### config.mk
export PLATFORM = ihp-sg13g2
export DESIGN_NAME = agc_timepulse_gen
export DESIGN_NICKNAME = d
export VERILOG_FILES = /design/src/rtl/agc_timepulse_gen.sv
export SDC_FILE = /design/constraint.sdc
export NUM_CORES = 1
export LEC_CHECK = 0
export ABC_CLOCK_PERIOD_IN_PS = 2900
export BUFFER_PORTS_ARGS = -buffer_cell sg13g2_buf_2
export CORE_MARGIN = 17
export CORE_UTILIZATION = 55
export DETAILED_ROUTE_END_ITERATION = 10
export PLACE_DENSITY_LB_ADDON = 0.3
export SLEW_MARGIN = 20
export SYNTH_ARGS = -nofsm -noshare
export SYNTH_HDL_FRONTEND = slang
export SYNTH_SLANG_ARGS = --single-unit
### constraint.sdc
create_clock -name CLOCK -period 2.9 [get_ports CLOCK]
set_input_delay 0.145 -clock CLOCK [delete_from_list [all_inputs] [get_ports CLOCK]]
set_output_delay 0.145 -clock CLOCK [all_outputs]
set_load 0.01 [all_outputs]
### src/rtl/agc_timepulse_gen.sv
// rtl/agc_timepulse_gen.sv - AGC time-pulse ring, phase strobes, GOJAM restart and monitor stop/step; AGC_TPG_MON_EN adds MT/TERR ring monitor
module agc_timepulse_gen #(
    parameter int NUM_T     = 12,
    parameter int PHASES    = 4,
    parameter int RT_PH     = 0,
    parameter int WT_PH     = 2,
    parameter int CT_PH     = 3,
    parameter int GOJAM_CYC = 8,
    parameter int CNT_W     = 16
) (
    input  logic             CLOCK,
    input  logic             rst,
    input  logic             STRT1,
    input  logic             STRT2,
    input  logic             MSTP,
    input  logic             MSTRTP,
    output logic [NUM_T-1:0] T,
    output logic [NUM_T-1:0] T_,
    output logic             PHS2,
    output logic             PHS4,
    output logic             RT,
    output logic             WT,
    output logic             CT,
    output logic             EVNSET,
    output logic             ODDSET_,
    output logic             GOJAM,
    output logic             GOJAM_,
    output logic             STOP,
    output logic [CNT_W-1:0] MCT,
    output logic [NUM_T-1:0] MT,
    output logic             TERR
);

    localparam int PH_W  = $clog2(PHASES);
    localparam int JAM_W = $clog2(GOJAM_CYC + 1);

    localparam logic [PH_W-1:0]  PH_LAST  = PH_W'(PHASES - 1);
    localparam logic [PH_W-1:0]  PH_RT    = PH_W'(RT_PH);
    localparam logic [PH_W-1:0]  PH_WT    = PH_W'(WT_PH);
    localparam logic [PH_W-1:0]  PH_CT    = PH_W'(CT_PH);
    localparam logic [JAM_W-1:0] JAM_INIT = JAM_W'(GOJAM_CYC);
    localparam logic [NUM_T-1:0] RING_T01 = NUM_T'(1);

    // Ring bits of the odd-numbered pulses T01, T03, ... (even bit indices)
    function automatic logic [NUM_T-1:0] odd_pulse_mask();
        logic [NUM_T-1:0] m;
        m = '0;
        for (int i = 0; i < NUM_T; i += 2) m[i] = 1'b1;
        return m;
    endfunction

    localparam logic [NUM_T-1:0] ODD_MASK = odd_pulse_mask();

    typedef enum logic [1:0] {
        S_RUN  = 2'd0,
        S_HALT = 2'd1,
        S_STEP = 2'd2
    } stop_state_t;

    stop_state_t       state, state_nx;
    logic              idle, idle_nx;
    logic [PH_W-1:0]   ph, ph_nx;
    logic [NUM_T-1:0]  ring, ring_nx;
    logic [JAM_W-1:0]  jam, jam_nx;
    logic [CNT_W-1:0]  mct, mct_nx;
    logic              mstrtp_q;
    logic              step_edge;
    logic              mct_end;
    logic              last_ph;

    // Register all timing state; the ring is kept one-hot so T is a direct gated copy
    always_ff @(posedge CLOCK or negedge rst) begin
        if (!rst) begin
            state    <= S_RUN;
            idle     <= 1'b1;
            ph       <= '0;
            ring     <= RING_T01;
            jam      <= JAM_INIT;
            mct      <= '0;
            mstrtp_q <= 1'b0;
        end else begin
            state    <= state_nx;
            idle     <= idle_nx;
            ph       <= ph_nx;
            ring     <= ring_nx;
            jam      <= jam_nx;
            mct      <= mct_nx;
            mstrtp_q <= MSTRTP;
        end
    end

    // Next state: restart beats everything, then GOJAM countdown, then ring advance and stop/step control
    always_comb begin
        state_nx  = state;
        idle_nx   = idle;
        ph_nx     = ph;
        ring_nx   = ring;
        jam_nx    = jam;
        mct_nx    = mct;
        last_ph   = (ph == PH_LAST);
        mct_end   = !idle && last_ph && ring[NUM_T-1];
        step_edge = MSTRTP && !mstrtp_q;

        if (STRT1 || STRT2) begin
            jam_nx   = JAM_INIT;
            ph_nx    = '0;
            ring_nx  = RING_T01;
            idle_nx  = 1'b1;
            state_nx = S_RUN;
        end else if (jam != '0) begin
            jam_nx = jam - JAM_W'(1);
            if (jam == JAM_W'(1)) idle_nx = 1'b0;
        end else begin
            if (!idle) begin
                if (last_ph) begin
                    ph_nx   = '0;
                    ring_nx = {ring[NUM_T-2:0], ring[NUM_T-1]};
                end else begin
                    ph_nx = ph + PH_W'(1);
                end
                if (mct_end) mct_nx = mct + CNT_W'(1);
            end

            case (state)
                S_RUN: begin
                    // A stop request only takes effect once the current MCT has finished
                    if (mct_end && MSTP) begin
                        state_nx = S_HALT;
                        idle_nx  = 1'b1;
                        ph_nx    = '0;
                        ring_nx  = RING_T01;
                    end
                end
                S_HALT: begin
                    if (!MSTP) begin
                        state_nx = S_RUN;
                        idle_nx  = 1'b0;
                    end else if (step_edge) begin
                        state_nx = S_STEP;
                        idle_nx  = 1'b0;
                    end
                end
                S_STEP: begin
                    if (!MSTP) begin
                        state_nx = S_RUN;
                    end else if (mct_end) begin
                        state_nx = S_HALT;
                        idle_nx  = 1'b1;
                        ph_nx    = '0;
                        ring_nx  = RING_T01;
                    end
                end
                default: state_nx = S_RUN;
            endcase
        end
    end

    // Output decode from registered state only
    always_comb begin
        T       = idle ? '0 : ring;
        T_      = ~T;
        PHS2    = !idle && (ph == PH_W'(1));
        PHS4    = !idle && (ph == PH_W'(3));
        RT      = !idle && (ph == PH_RT);
        WT      = !idle && (ph == PH_WT);
        CT      = !idle && (ph == PH_CT);
        EVNSET  = !idle && (ph == PH_LAST) && |(ring & ODD_MASK);
        ODDSET_ = !(!idle && (ph == PH_LAST) && |(ring & ~ODD_MASK));
        GOJAM   = (jam != '0);
        GOJAM_  = (jam == '0);
        STOP    = (state == S_HALT);
        MCT     = mct;
    end

`ifdef AGC_TPG_MON_EN
    logic [NUM_T-1:0] mt_q;
    logic             idle_q;
    logic             terr_q;
    logic             ring_bad;

    // The delayed copy of T is judged against the idle flag of the same cycle
    always_comb begin
        if (idle_q) ring_bad = (mt_q != '0);
        else        ring_bad = (mt_q == '0) || ((mt_q & (mt_q - NUM_T'(1))) != '0);
    end

    // Monitor copy of T and sticky ring-integrity flag, cleared while GOJAM is up
    always_ff @(posedge CLOCK or negedge rst) begin
        if (!rst) begin
            mt_q   <= '0;
            idle_q <= 1'b1;
            terr_q <= 1'b0;
        end else begin
            mt_q   <= T;
            idle_q <= idle;
            if (GOJAM)         terr_q <= 1'b0;
            else if (ring_bad) terr_q <= 1'b1;
        end
    end

    assign MT   = mt_q;
    assign TERR = terr_q;
`else
    assign MT   = '0;
    assign TERR = 1'b0;
`endif

endmodule

After elaboration in Yosys (flattened, before gate mapping)
Cells that the tools add are included.
{ "totals": {"regBits": 38, "in_bits": 6, "output_inout_bits": 63, "wordCells": 89} }
{ "classes": {"n_addsub": 3, "eq_ne": 15, "n_mux": 36, "bitwise": 4, "reduce_logical": 24} }
{ "ops": {"columns": ["op", "count"], "rows": [
  ["12-bit 2-to-1 mux", 8],
  ["2-bit 2-to-1 mux", 14],
  ["12-bit one-hot mux with 2 select lines", 1],
  ["16-bit by 1-bit adder with 16-bit output, second input constant", 1],
  ["4-bit != test, second input constant", 4],
  ["12-bit NOT", 1],
  ["6-bit OR reduction", 2],
  ["1-bit logical AND", 9],
  ["1-bit 2-to-1 mux", 8],
  ["4-bit 2-to-1 mux", 2],
  ["4-bit AND reduction", 2],
  ["2-bit == test, second input constant", 3],
  ["2-bit one-hot mux with 3 select lines", 1],
  ["6-bit AND reduction", 1],
  ["5-bit by 3-bit != test with 1-bit output, second input constant", 1],
  ["5-bit nonzero test", 1],
  ["2-bit by 1-bit == test with 1-bit output, second input constant", 2],
  ["4-bit by 1-bit == test with 1-bit output, second input constant", 1],
  ["2-bit logical NOT", 2],
  ["4-bit logical NOT", 1],
  ["4-bit by 2-bit != test with 1-bit output, second input constant", 1],
  ["2-bit one-hot mux with 2 select lines", 1],
  ["4-bit nonzero test", 1],
  ["4-bit by 1-bit subtractor with 4-bit output, second input constant", 1],
  ["other kinds (9)", 13]
]} }

Depth between registers and ports, before layout
Gate-level depths: netlist of the first run.
{ "depth": {"depth_word": 8, "depth_mapped": 7, "mapped_depth_nobuf": 6} }

Worst setup path after synthesis of the first run
OpenSTA, ideal clock, no wires.
{ "synth_timing": {"path_kind": "register to register", "start": "reg jam[2]", "end": "reg mct[15] (netlist: MCT[15])", "setup_time_ns": 0.123, "arrival_time_ns": 1.069, "t_required_ns": 2.777, "path_slack_ns": 1.708, "stages_incl_launch_ff": 6, "path_buffers": 0, "period_less_slack_ns": 1.192, "cell_sequence": "dfrbpq_1 nand2b_2 nand2b_2 nor4_2 nand4_1 xnor2_1"} }
{ "synth_between": {"elab_chain_cells": 3} }
{ "synth_lines": {"columns": ["element", "line", "text"], "rows": [
  ["start, declared", "64", "logic [JAM_W-1:0] jam, jam_nx;"],
  ["start signal, assigned", "86", "jam <= jam_nx;"],
  ["4-bit nonzero test", null, null],
  ["named net GOJAM", "26", "output logic GOJAM,"],
  ["1-bit NOT (no line)", null, null],
  ["4-bit AND reduction (no line)", null, null],
  ["end signal, assigned", "87", "mct <= mct_nx;"],
  ["end, declared", "65", "logic [CNT_W-1:0] mct, mct_nx;"]
]} }
The timed path passes the listed nets, and every way through them passes these cells.
A chain may end at the register's enable or synchronous reset.

Final worst setup path of the first run
{ "layout_timing": {"start": "reg ph[0]", "end": "reg ring[11]"} }
{ "layout_between": {"elab_chain_cells": 8, "elab_cells_between_ends": 12, "classes_between": "eq/ne (1); mux (8); reduce/logical (3)"} }
{ "layout_lines": {"columns": ["element", "line", "text"], "rows": [
  ["start, declared", "62", "logic [PH_W-1:0] ph, ph_nx;"],
  ["start signal, assigned", "84", "ph <= ph_nx;"],
  ["2-bit == test *", "100", "last_ph = (ph == PH_LAST);"],
  ["12-bit 2-to-1 mux / 1-bit logical AND (equally long branches)", "115, 101", null],
  ["12-bit 2-to-1 mux / 1-bit logical AND (equally long branches)", "114, 101", null],
  ["12-bit 2-to-1 mux / 1-bit logical AND (equally long branches)", "146, 127", null],
  ["12-bit 2-to-1 mux, on equally long branches", "144, 127", null],
  ["12-bit one-hot mux with 2 select lines *", "124", "case (state)"],
  ["12-bit 2-to-1 mux *", "110", "end else if (jam != '0) begin"],
  ["12-bit 2-to-1 mux *", "104", "if (STRT1 || STRT2) begin"],
  ["end signal, assigned", "85", "ring <= ring_nx;"],
  ["end, declared", "63", "logic [NUM_T-1:0] ring, ring_nx;"]
]} }
Every way passes the cells marked *; elsewhere a longest branch is shown, timed or not. The select of a mux whose other input is x is not followed.

==> reports/metrics.yaml, run 1 <==
ctsHoldBuffers: 0
tns_ns: 0
area_delta_synth_final_pct: 19.9
grt_antenna_before_repair: 0
drv_fanout: 0
via_per_inst: 5.26
synth.top_cell.area_share_pct: 54.1
rr_startpoint: "ph[0]"
critPathLaunchType: "flop"
avgSynthCellArea_um2: 15.8
maxSlewViolCount: 0
synth_xor_area_share_pct: 7.60
wl_mm: 6.32
worstSetupStartpoint: "ph[0]"
drtIter0Drc: 76
ys_warn_count: 1
cp_data_required_time_ns: 3.00
fin_crit_sh_pct: 48.6
drive_gt1_share_pct: 23.2
worst_r2r_path_depth: 5
gp_congestion: 0.491
first_global_vias: 1655
cts_resized: 0
avgRoutedWirePerCell_um: 21.9
status: "completed"
relSlewSlack_pct: 89.1
seq_area_frac_synth_pct: 54.1
die_y_um: 113
fin_ws_ns: 1.49
synth.distinct_cells: 26
synth_area_leaders: "dfrbpq_1, xnor2_1, nor2_1, nand2_1, o21ai_1"
dp_worst_setup_slack_ns: 1.54
yosys.area_share.simple_pct: 22.7
hold_violations: 0
portBuffers: 55
crit_end: "ring[11]"
tap_cells: 0
setup_viol: 0
crit_type: "flop to flop"
vias: 1519
rsz0062_at_grt: "no"
period_minus_slack_ns: 1.41
hold_path.class: "input pin to asynchronous set/reset pin"
syn_inst: 218
clock_tree.root_cell: "buf_4"
ant_nets: 0
die_width_um: 113
fin_nets: 295
cts_buffer_depth: 2
synth_compound_area_share_pct: 7.17
overflow: 0
antenna_cells: 0
p_leak_nw: 132
ys_seq_elements: 38
total_power_uw: 986
cts_setup_buffers: 0
cts_buffers: 9
synth_top_cell_by_area: "dfrbpq_1"
clk_latency_ns: 0.23
groute.usage.overall_pct: 7.39
peakVddDrop_uv: 1490
grt_first_pass_wirelength_mm: 10.2
tritoncts: "built"
start_util_pct: 57.8
drv_cap: 0
drcViolationCount: 0
synth_comb_area_leader: "simple AND/OR/NAND/NOR gates"
worstMarginPinSlew_ns: 0.273
synth_mux_area_share_pct: 0
r2r_end: "ring[11]"
core_um2: 5950
skew_ns: 0.00346
max_freq_mhz: 710
synth.cell_area_um2: 3440
rows: 20
clkTransAtPathRegs_ns: 0.04
rrSetupSlack_ns: 1.49
crit_path_max_fanout: 7
cp.arrival_ns: 1.51
hpwl_mm: 4.99
ioPinCount: 69
dieArea_um2: 12800
grt_max_degree: 9
p_per_area_nw_per_um2: 239
end_kind: "flop"
htree_levels: 3
cts_sinks: 38
dr.pass1.iters: 4
==> cell families after synthesis <==
kind of cell,count (synthesis)
AOI/OAI and AO/OA,26
xor gates and xnor gates,18
buffers and inverters,45
DFF,38
other,1
and+or+nand+nor,90
==> through the flow <==
step	utilization, %	cell area, µm²	hold WS, ns	std cells
floorplan	-	3530	0.177	230
global placement	66.6	3960	0.243	277
detailed placement	66.6	3960	0.243	277
CTS	69.0	4110	0.00322	288
global route	69.3	4120	0.112	289
finish	69.3	4120	0.131	289
==> worst min path at each step <==
| stage | to | slack, ns | from | cells after the start |
|---|---|---|---|---|
| 3_5_place_dp | mstrtp_q | 0.24 | MSTRTP | 1 |
| 6_report | MCT[2] | 0.13 | rst | 1 |
| 3_3_place_gp | mstrtp_q | 0.24 | MSTRTP | 1 |
| 4_1_cts | mstrtp_q | 0.003 | MSTRTP | 1 |
| 5_1_grt | MCT[2] | 0.11 | rst | 1 |
| 2_1_floorplan | mstrtp_q | 0.18 | MSTRTP | 0 |
==> worst max-delay path: stages, from the launching register on <==
cell	delay (ns)
dfrbpq_1	0.25
nand3_1	0.20
nor4_1	0.28
nand2_1	0.27
buf_1	0.18
o21ai_1	0.10
==> placed cells by master (no fill, tap or decap), drive strengths merged, types with 2 or more instances in the layout <==
cell / count
buf: 75
dfrbpq: 38
inv: 28
nor2: 27
nand2: 24
o21ai: 16
xnor2: 14
tielo: 13
nand3: 7
nand2b: 7
a21oi: 6
nor3: 5
nor2b: 4
nand4: 4
xor2: 4
nor4: 4
and3: 3
a21o: 2
and2: 2
a22oi: 2
==> report_power, final <==
part / internal [mW] / switching (mW) / total (mW)
sequential: 0.713 / 0.00321 / 0.716
clock: 0.116 / 0.116 / 0.231
combinational: 0.0128 / 0.0259 / 0.0388
total: 0.841 / 0.145 / 0.986
==> sequential cells by signal, summed over array words and instances, names as in the netlist <==
signal / cells
MCT: 16
ring: 12
jam: 4
ph: 2
state: 2
idle: 1
mstrtp_q: 1
==> synth_stat cells <==
library cell / count
a22oi_1: 2
xnor2_1: 14
and2_1: 2
nand3_1: 7
nand2_1: 24
and3_1: 3
nor2b_1: 4
tielo: 1
xor2_1: 4
nor3_1: 5
nand2b_1: 5
inv_1: 26
nand4_1: 4
buf_1: 18
nor2_1: 27
nand2b_2: 2
and4_1: 1
a21o_1: 2
nor4_1: 3
buf_2: 1
a21oi_1: 6
nor4_2: 1
dfrbpq_1: 38
nand3b_1: 1
o21ai_1: 16
or2_1: 1
==> per-layer routing <==
layer | track usage [%] | wire [µm] | vias up
Metal1 | - | - | 845
Metal2 | 19.0 | 3550 | 658
Metal3 | 11.4 | 2710 | 16
Metal4 | 0 | 57 | 0
Metal5 | 0 | 0 | -
==> final cells by class <==
type                            instances  area, µm²
Clock buffer                            9        131
Tie cell                               13       94.3
Multi-Input combinational cell        134       1290
Inverter                               26        142
Fill cell                             301       1830
Clock inverter                          2       10.9
Sequential cell                        38       1860
Timing Repair Buffer                   67        595
Power figures use the tool's default switching activity.
==> inputs of run 2 (changes only) <==
--- a/config.mk
+++ b/config.mk
@@ -5,10 +5,10 @@
 export SDC_FILE = /design/constraint.sdc
 export NUM_CORES = 1
 export LEC_CHECK = 0
-export ABC_CLOCK_PERIOD_IN_PS = 2900
+export ABC_CLOCK_PERIOD_IN_PS = 1250
 export BUFFER_PORTS_ARGS = -buffer_cell sg13g2_buf_2
 export CORE_MARGIN = 17
-export CORE_UTILIZATION = 55
+export CORE_UTILIZATION = 46
 export DETAILED_ROUTE_END_ITERATION = 10
 export PLACE_DENSITY_LB_ADDON = 0.3
 export SLEW_MARGIN = 20
==> constraint.sdc (replaced) <==
create_clock -name CLOCK -period 1.25 [get_ports CLOCK]
set_input_delay 0.0625 -clock CLOCK [delete_from_list [all_inputs] [get_ports CLOCK]]
set_output_delay 0.0625 -clock CLOCK [all_outputs]
set_load 0.01 [all_outputs]
==> run 2 against run 1 <==
Effect of this change:
- count of clock-buffer cells in the layout unchanged
- critical path depth unchanged
- first-iteration DRC count up 22%
- worst hold slack worse by 0.060 ns
- sequential power up 130%
- core utilization down 9.8 points
- via count up 1.3%
- wire length up 0.78%
- total power up 130%
- setup slack worse by 1.4 ns
==> reports/metrics.yaml, run 2 (synthesized netlist as in run 1, its figures left out) <==
final_cell_mix: "buf_2, dfrbpq_1, inv_1, nor2_1, buf_1"
cts_buffers: 9  # unchanged
clk_latency_ns: 0.22  # about the same
hpwl_mm: 5.08  # +1.9%
r2r_end: "MCT[8]"
cts_buffer_depth: 2  # unchanged
highest_layer: "Metal4"
placed_cells: 290  # +4.7%
rows: 22  # +10%
ant_nets: 0  # unchanged
start_util_pct: 48.1  # -9.7 points
htree_levels: 3  # unchanged
dr.pass1.iters: 4  # unchanged
status: "completed"
maxSlewViolCount: 0  # unchanged
stdcell_count: 306  # +5.9%
drv_cap: 0  # unchanged
crit_type: "flop to flop"
tap_cells: 0  # unchanged
worstMarginPinSlew_ns: 0.219  # -0.0535 ns
max_stage_delay_ns: 0.25  # -0.03 ns
p_per_area_nw_per_um2: 538  # +120%
critPathLaunchType: "flop"
skew_ns: 0.00292  # -0.000535 ns
crit_cells: 5  # unchanged
tns_ns: 0  # unchanged
rr_startpoint: "idle"
utilization_pct: 59.5  # -9.8 points
vias: 1538  # +1.3%
multiInputGateArea_um2: 1290  # unchanged
rsz0062_at_grt: "no"
grt_antenna_before_repair: 0  # unchanged
path_cells: "nand4_1, nor4_2, buf_2, nand3_1, xnor2_1"
drive_gt1_share_pct: 22.5  # -0.63 points
first_global_vias: 1619  # -2.2%
end_kind: "flop"
die_width_um: 120  # +6.5%
hold_path.class: "input pin to asynchronous set/reset pin"
wl_mm: 6.37  # +0.78%
relSlewSlack_pct: 91.3  # +2.1 points
tritoncts: "built"
gp_congestion: 0.534  # +8.7%
fin_nets: 312  # +5.8%
grt_first_pass_wirelength_mm: 9.73  # -4.5%
cp_num_buf_inv: 1  # unchanged
max_freq_mhz: 866  # +22%
drtIter0Drc: 93  # +22%
cpLargestDelayFamily: "simple AND/OR/NAND/NOR gates"
regArea_um2: 1860  # about the same
drcViolationCount: 0  # unchanged
portBuffers: 55  # unchanged
area_delta_synth_final_pct: 23.6
total_power_mw: 2.29  # +130%
ioPinCount: 69  # unchanged
fillerInstances: 403  # +34%
setup_viol: 0  # unchanged
final_common_cell: "buf_2"
die_y_um: 120  # +6.5%
rrSetupSlack_ns: 0.1  # -1.40 ns
worst_path_max_delay_cell: "dfrbpq_1"
drv_fanout: 0  # unchanged
fin_crit_sh_pct: 92.4  # +44 points
avgRoutedWirePerCell_um: 20.8  # -4.8%
largest_reg_flops: 16  # unchanged
clkTransAtPathRegs_ns: 0.04  # about the same
wl_metal3_mm: 2.92  # +7.6%
via_per_inst: 5.03  # -4.4%
core_um2: 7150  # +20%
metal2_length_mm: 3.39  # -4.7%
clock_tree.root_cell: "buf_4"
dieArea_um2: 14500  # +13%
route.metal4.wl_um: 68  # +19%
groute.usage.overall_pct: 6.13  # -1.3 points
cp.arrival_ns: 1.26  # -0.25 ns
antenna_cells: 0  # unchanged
hold_violations: 0  # unchanged
overflow: 0  # unchanged
grt_max_degree: 9  # unchanged
cts_sinks: 38  # unchanged
p_leak_nw: 200  # +51%
worst_r2r_path_depth: 5  # unchanged
period_minus_slack_ns: 1.15  # -0.254 ns
crit_path_max_fanout: 8  # +1
cp_data_required_time_ns: 1.35  # -1.65 ns
peakVddDrop_uv: 3960  # +170%
[run 2: cell types whose count changed in the layout (fill, tap and decap cells not counted)]
cell and delta:
buf_1 +16, buf_2 +1, dfrbpq_1 -1, dfrbpq_2 +1
[run 2: cell type report]
type / count / share of cell area [%]
clock buffer: 9 / 3.07
inverter: 26 / 3.33
sequential: 38 / 43.9
clock inverter: 2 / 0.256
tie: 13 / 2.22
timing repair buffer: 84 / 17.0
multi-input combinational: 134 / 30.3
[run 2: worst reg2reg max path, stage delays in order, from the launching register on]
cell      delay [ns]
dfrbpq_1        0.25
nand4_1         0.19
nor4_2          0.22
buf_2           0.16
nand3_1         0.12
xnor2_1         0.11
[run 2: timing repair]
action | 4_1_cts | 5_1_grt
setup buffers | 0 | 4
setup endpoints to repair | 0 | 7
gates resized for setup | 0 | 1
hold buffers | 1 | 0
hold endpoints to repair | 1 | 0
[run 2: worst max-delay path by stage]
stage | from | end | slack, ns
floorplan | jam[2] | MCT[15] | 0.06
finish | idle | MCT[8] | 0.1
global route | ph[1] | MCT[8] | 0.002
detailed placement | jam[2] | MCT[8] | 0.01
CTS | jam[2] | MCT[8] | 0.01
global placement | jam[2] | MCT[8] | 0.10
[run 2: stage by stage]
step / worst slack [ns] / hold slack (ns) / cell area [µm²]
2_1_floorplan: 0.0579 / 0.0947 / 3530
3_3_place_gp: 0.100 / 0.162 / 4060
3_5_place_dp: 0.0137 / 0.165 / 4060
4_1_cts: 0.0109 / 0.0582 / 4220
5_1_grt: 0.00234 / 0.0682 / 4250
6_report: 0.0955 / 0.0702 / 4250
[run 2: routing by layer]
layer / GRT usage (%) / up-vias
Metal5: 0 / -
Metal3: 10.3 / 17
Metal1: - / 879
Metal4: 0 / 0
Metal2: 14.7 / 642
[run 2: report_power, final]
part	internal (mW)	switching, mW
clock	0.268	0.261
sequential	1.65	0.00545
combinational	0.0330	0.0638
total	1.96	0.330
==> inputs of run 3 (changes only) <==
--- a/config.mk
+++ b/config.mk
@@ -11,6 +11,7 @@
 export CORE_UTILIZATION = 46
 export DETAILED_ROUTE_END_ITERATION = 10
 export PLACE_DENSITY_LB_ADDON = 0.3
+export RECOVER_POWER = 100
 export SLEW_MARGIN = 20
 export SYNTH_ARGS = -nofsm -noshare
 export SYNTH_HDL_FRONTEND = slang
==> run 3 against run 2 <==
Effect of this change:
- total power about the same
- count of clock-buffer cells in the layout stayed put
- first-iteration DRC count is 12% lower
- critical path depth unchanged
- sequential share of layout area grew 0.98 points
- combinational power decreased by 2%
- clock power is essentially flat
- setup slack got worse by 0.015 ns
- non-clock buffer count stayed put
- flip-flop and latch count is the same
- cell count unchanged
- via count is 1.8% higher
- highest routed layer unchanged
==> reports/metrics.yaml, run 3 (synthesized netlist as in run 1, its figures left out) <==
multiInputGateArea_um2: 1290  # unchanged
status: "completed"
gp_congestion: 0.534  # unchanged
drv_cap: 0  # unchanged
hp-start: "STRT2"
rrSetupSlack_ns: 0.08  # -0.02 ns
worstMarginPinSlew_ns: 0.219  # +0.0000691 ns
grt_max_degree: 9  # unchanged
regArea_um2: 1860  # unchanged
clkTransAtPathRegs_ns: 0.04  # about the same
hold_depth: 4
via_per_inst: 5.12  # +1.8%
setup_viol: 0  # unchanged
area_delta_synth_final_pct: 20.9
wl_metal3_mm: 2.94  # +0.79%
portBuffers: 55  # unchanged
clock_tree.root_cell: "buf_4"
cp.arrival_ns: 1.27  # about the same
critPathLaunchType: "flop"
ant_nets: 0  # unchanged
relSlewSlack_pct: 91.3  # about the same
dieArea_um2: 14500  # unchanged
start_util_pct: 48.1  # unchanged
drcViolationCount: 0  # unchanged
p_per_area_nw_per_um2: 550  # +2.3%
final_common_cell: "buf_1"
largest_reg_flops: 16  # unchanged
dr.pass1.iters: 4  # unchanged
cts_buffers: 9  # unchanged
avgRoutedWirePerCell_um: 20.7  # -0.38%
cp_data_required_time_ns: 1.35  # about the same
tns_ns: 0  # unchanged
fin_crit_sh_pct: 93.6  # +1.2 points
end_kind: "flop"
dp_worst_setup_slack_ns: 0.0137  # unchanged
drtIter0Drc: 82  # -12%
peakVddDrop_uv: 3520  # -11%
die_width_um: 120  # unchanged
hold_path.class: "input pin to flop"
rsz0062_at_grt: "no"
total_power_mw: 2.29  # about the same
hold_slack_ns: 0.0680  # -0.00215 ns
groute.usage.overall_pct: 6.13  # unchanged
grt_first_pass_wirelength_mm: 9.73  # unchanged
rows: 22  # unchanged
htree_levels: 3  # unchanged
ioPinCount: 69  # unchanged
wl_mm: 6.35  # -0.38%
skew_ns: 0.00330  # +0.000380 ns
antenna_cells: 0  # unchanged
drv_fanout: 0  # unchanged
max_freq_mhz: 855  # -1.3%
cts_buffer_depth: 2  # unchanged
clk_latency_ns: 0.22  # about the same
route.metal4.wl_um: 102  # +50%
tritoncts: "built"
vias: 1566  # +1.8%
die_y_um: 120  # unchanged
hold_violations: 0  # unchanged
hold_path_end: "idle"
crit_path_max_fanout: 7  # -1
fin_nets: 312  # unchanged
hpwl_mm: 5.08  # unchanged
p_leak_nw: 198  # -0.61%
tap_cells: 0  # unchanged
first_global_vias: 1619  # unchanged
period_minus_slack_ns: 1.17  # +0.0152 ns
fin_ws_ns: 0.0803  # -0.0152 ns
final_cell_mix: "buf_1, dfrbpq_1, inv_1, nor2_1, nand2_1"
core_um2: 7150  # unchanged
crit_type: "flop to flop"
cts_sinks: 38  # unchanged
fillerInstances: 432  # +7.2%
maxSlewViolCount: 0  # unchanged
grt_antenna_before_repair: 0  # unchanged
rr_startpoint: "ph[1]"
drive_gt1_share_pct: 5.88  # -17 points
metal2_length_mm: 3.30  # -2.4%
overflow: 0  # unchanged
r2r_end: "MCT[8]"
worst_r2r_path_depth: 5  # unchanged
==> run 3: worst max path at each step <==
| stage | start | to | slack [ns] |
|---|---|---|---|
| 3_3_place_gp | jam[2] | MCT[8] | 0.10 |
| 5_1_grt | ph[1] | MCT[8] | 0.003 |
| 2_1_floorplan | jam[2] | MCT[15] | 0.06 |
| 3_5_place_dp | jam[2] | MCT[8] | 0.01 |
| 6_report | ph[1] | MCT[8] | 0.08 |
| 4_1_cts | jam[2] | MCT[8] | 0.01 |
==> run 3: power breakdown <==
group | total [mW] | switching (mW) | internal (mW)
registers | 1.66 | 0.00542 | 1.65
clock network | 0.532 | 0.264 | 0.268
logic | 0.0950 | 0.0640 | 0.0310
total | 2.29 | 0.333 | 1.95
==> run 3: layout make-up <==
type | count | share of cell area [%]
tie cells | 13 | 2.27
repair buffers | 84 | 15.1
clock inverters | 2 | 0.262
inverters | 26 | 3.40
flip-flops and latches | 38 | 44.8
clock buffers | 9 | 3.14
multi-input cells | 134 | 31.0
==> run 3: critical path, stage by stage, from the launching register on <==
cell	delay [ns]
dfrbpq_1	0.24
nand4_1	0.21
nor4_2	0.22
buf_2	0.16
nand3_1	0.11
xnor2_1	0.11
==> run 3: layer usage <==
layer	vias up	part of all wire, %	track usage (%)
Metal5	-	0	0
Metal4	0	1.6	0
Metal3	16	46	10.3
Metal2	671	52	14.7
Metal1	879	-	-
==> run 3: repair_timing <==
action | in CTS | in global routing
setup buffers | 0 | 4
hold buffers | 1 | 0
endpoints found under the setup margin | 0 | 7
endpoints found under the hold margin | 1 | 0
resized for setup | 0 | 1
==> run 3: metrics by stage <==
step,cells,util (%),area [µm²]
after global placement,290,56.8,4060
after CTS,302,59.0,4220
final,306,58.2,4160
after detailed placement,290,56.8,4060
after global routing,306,58.2,4160
after floorplan,230,-,3530
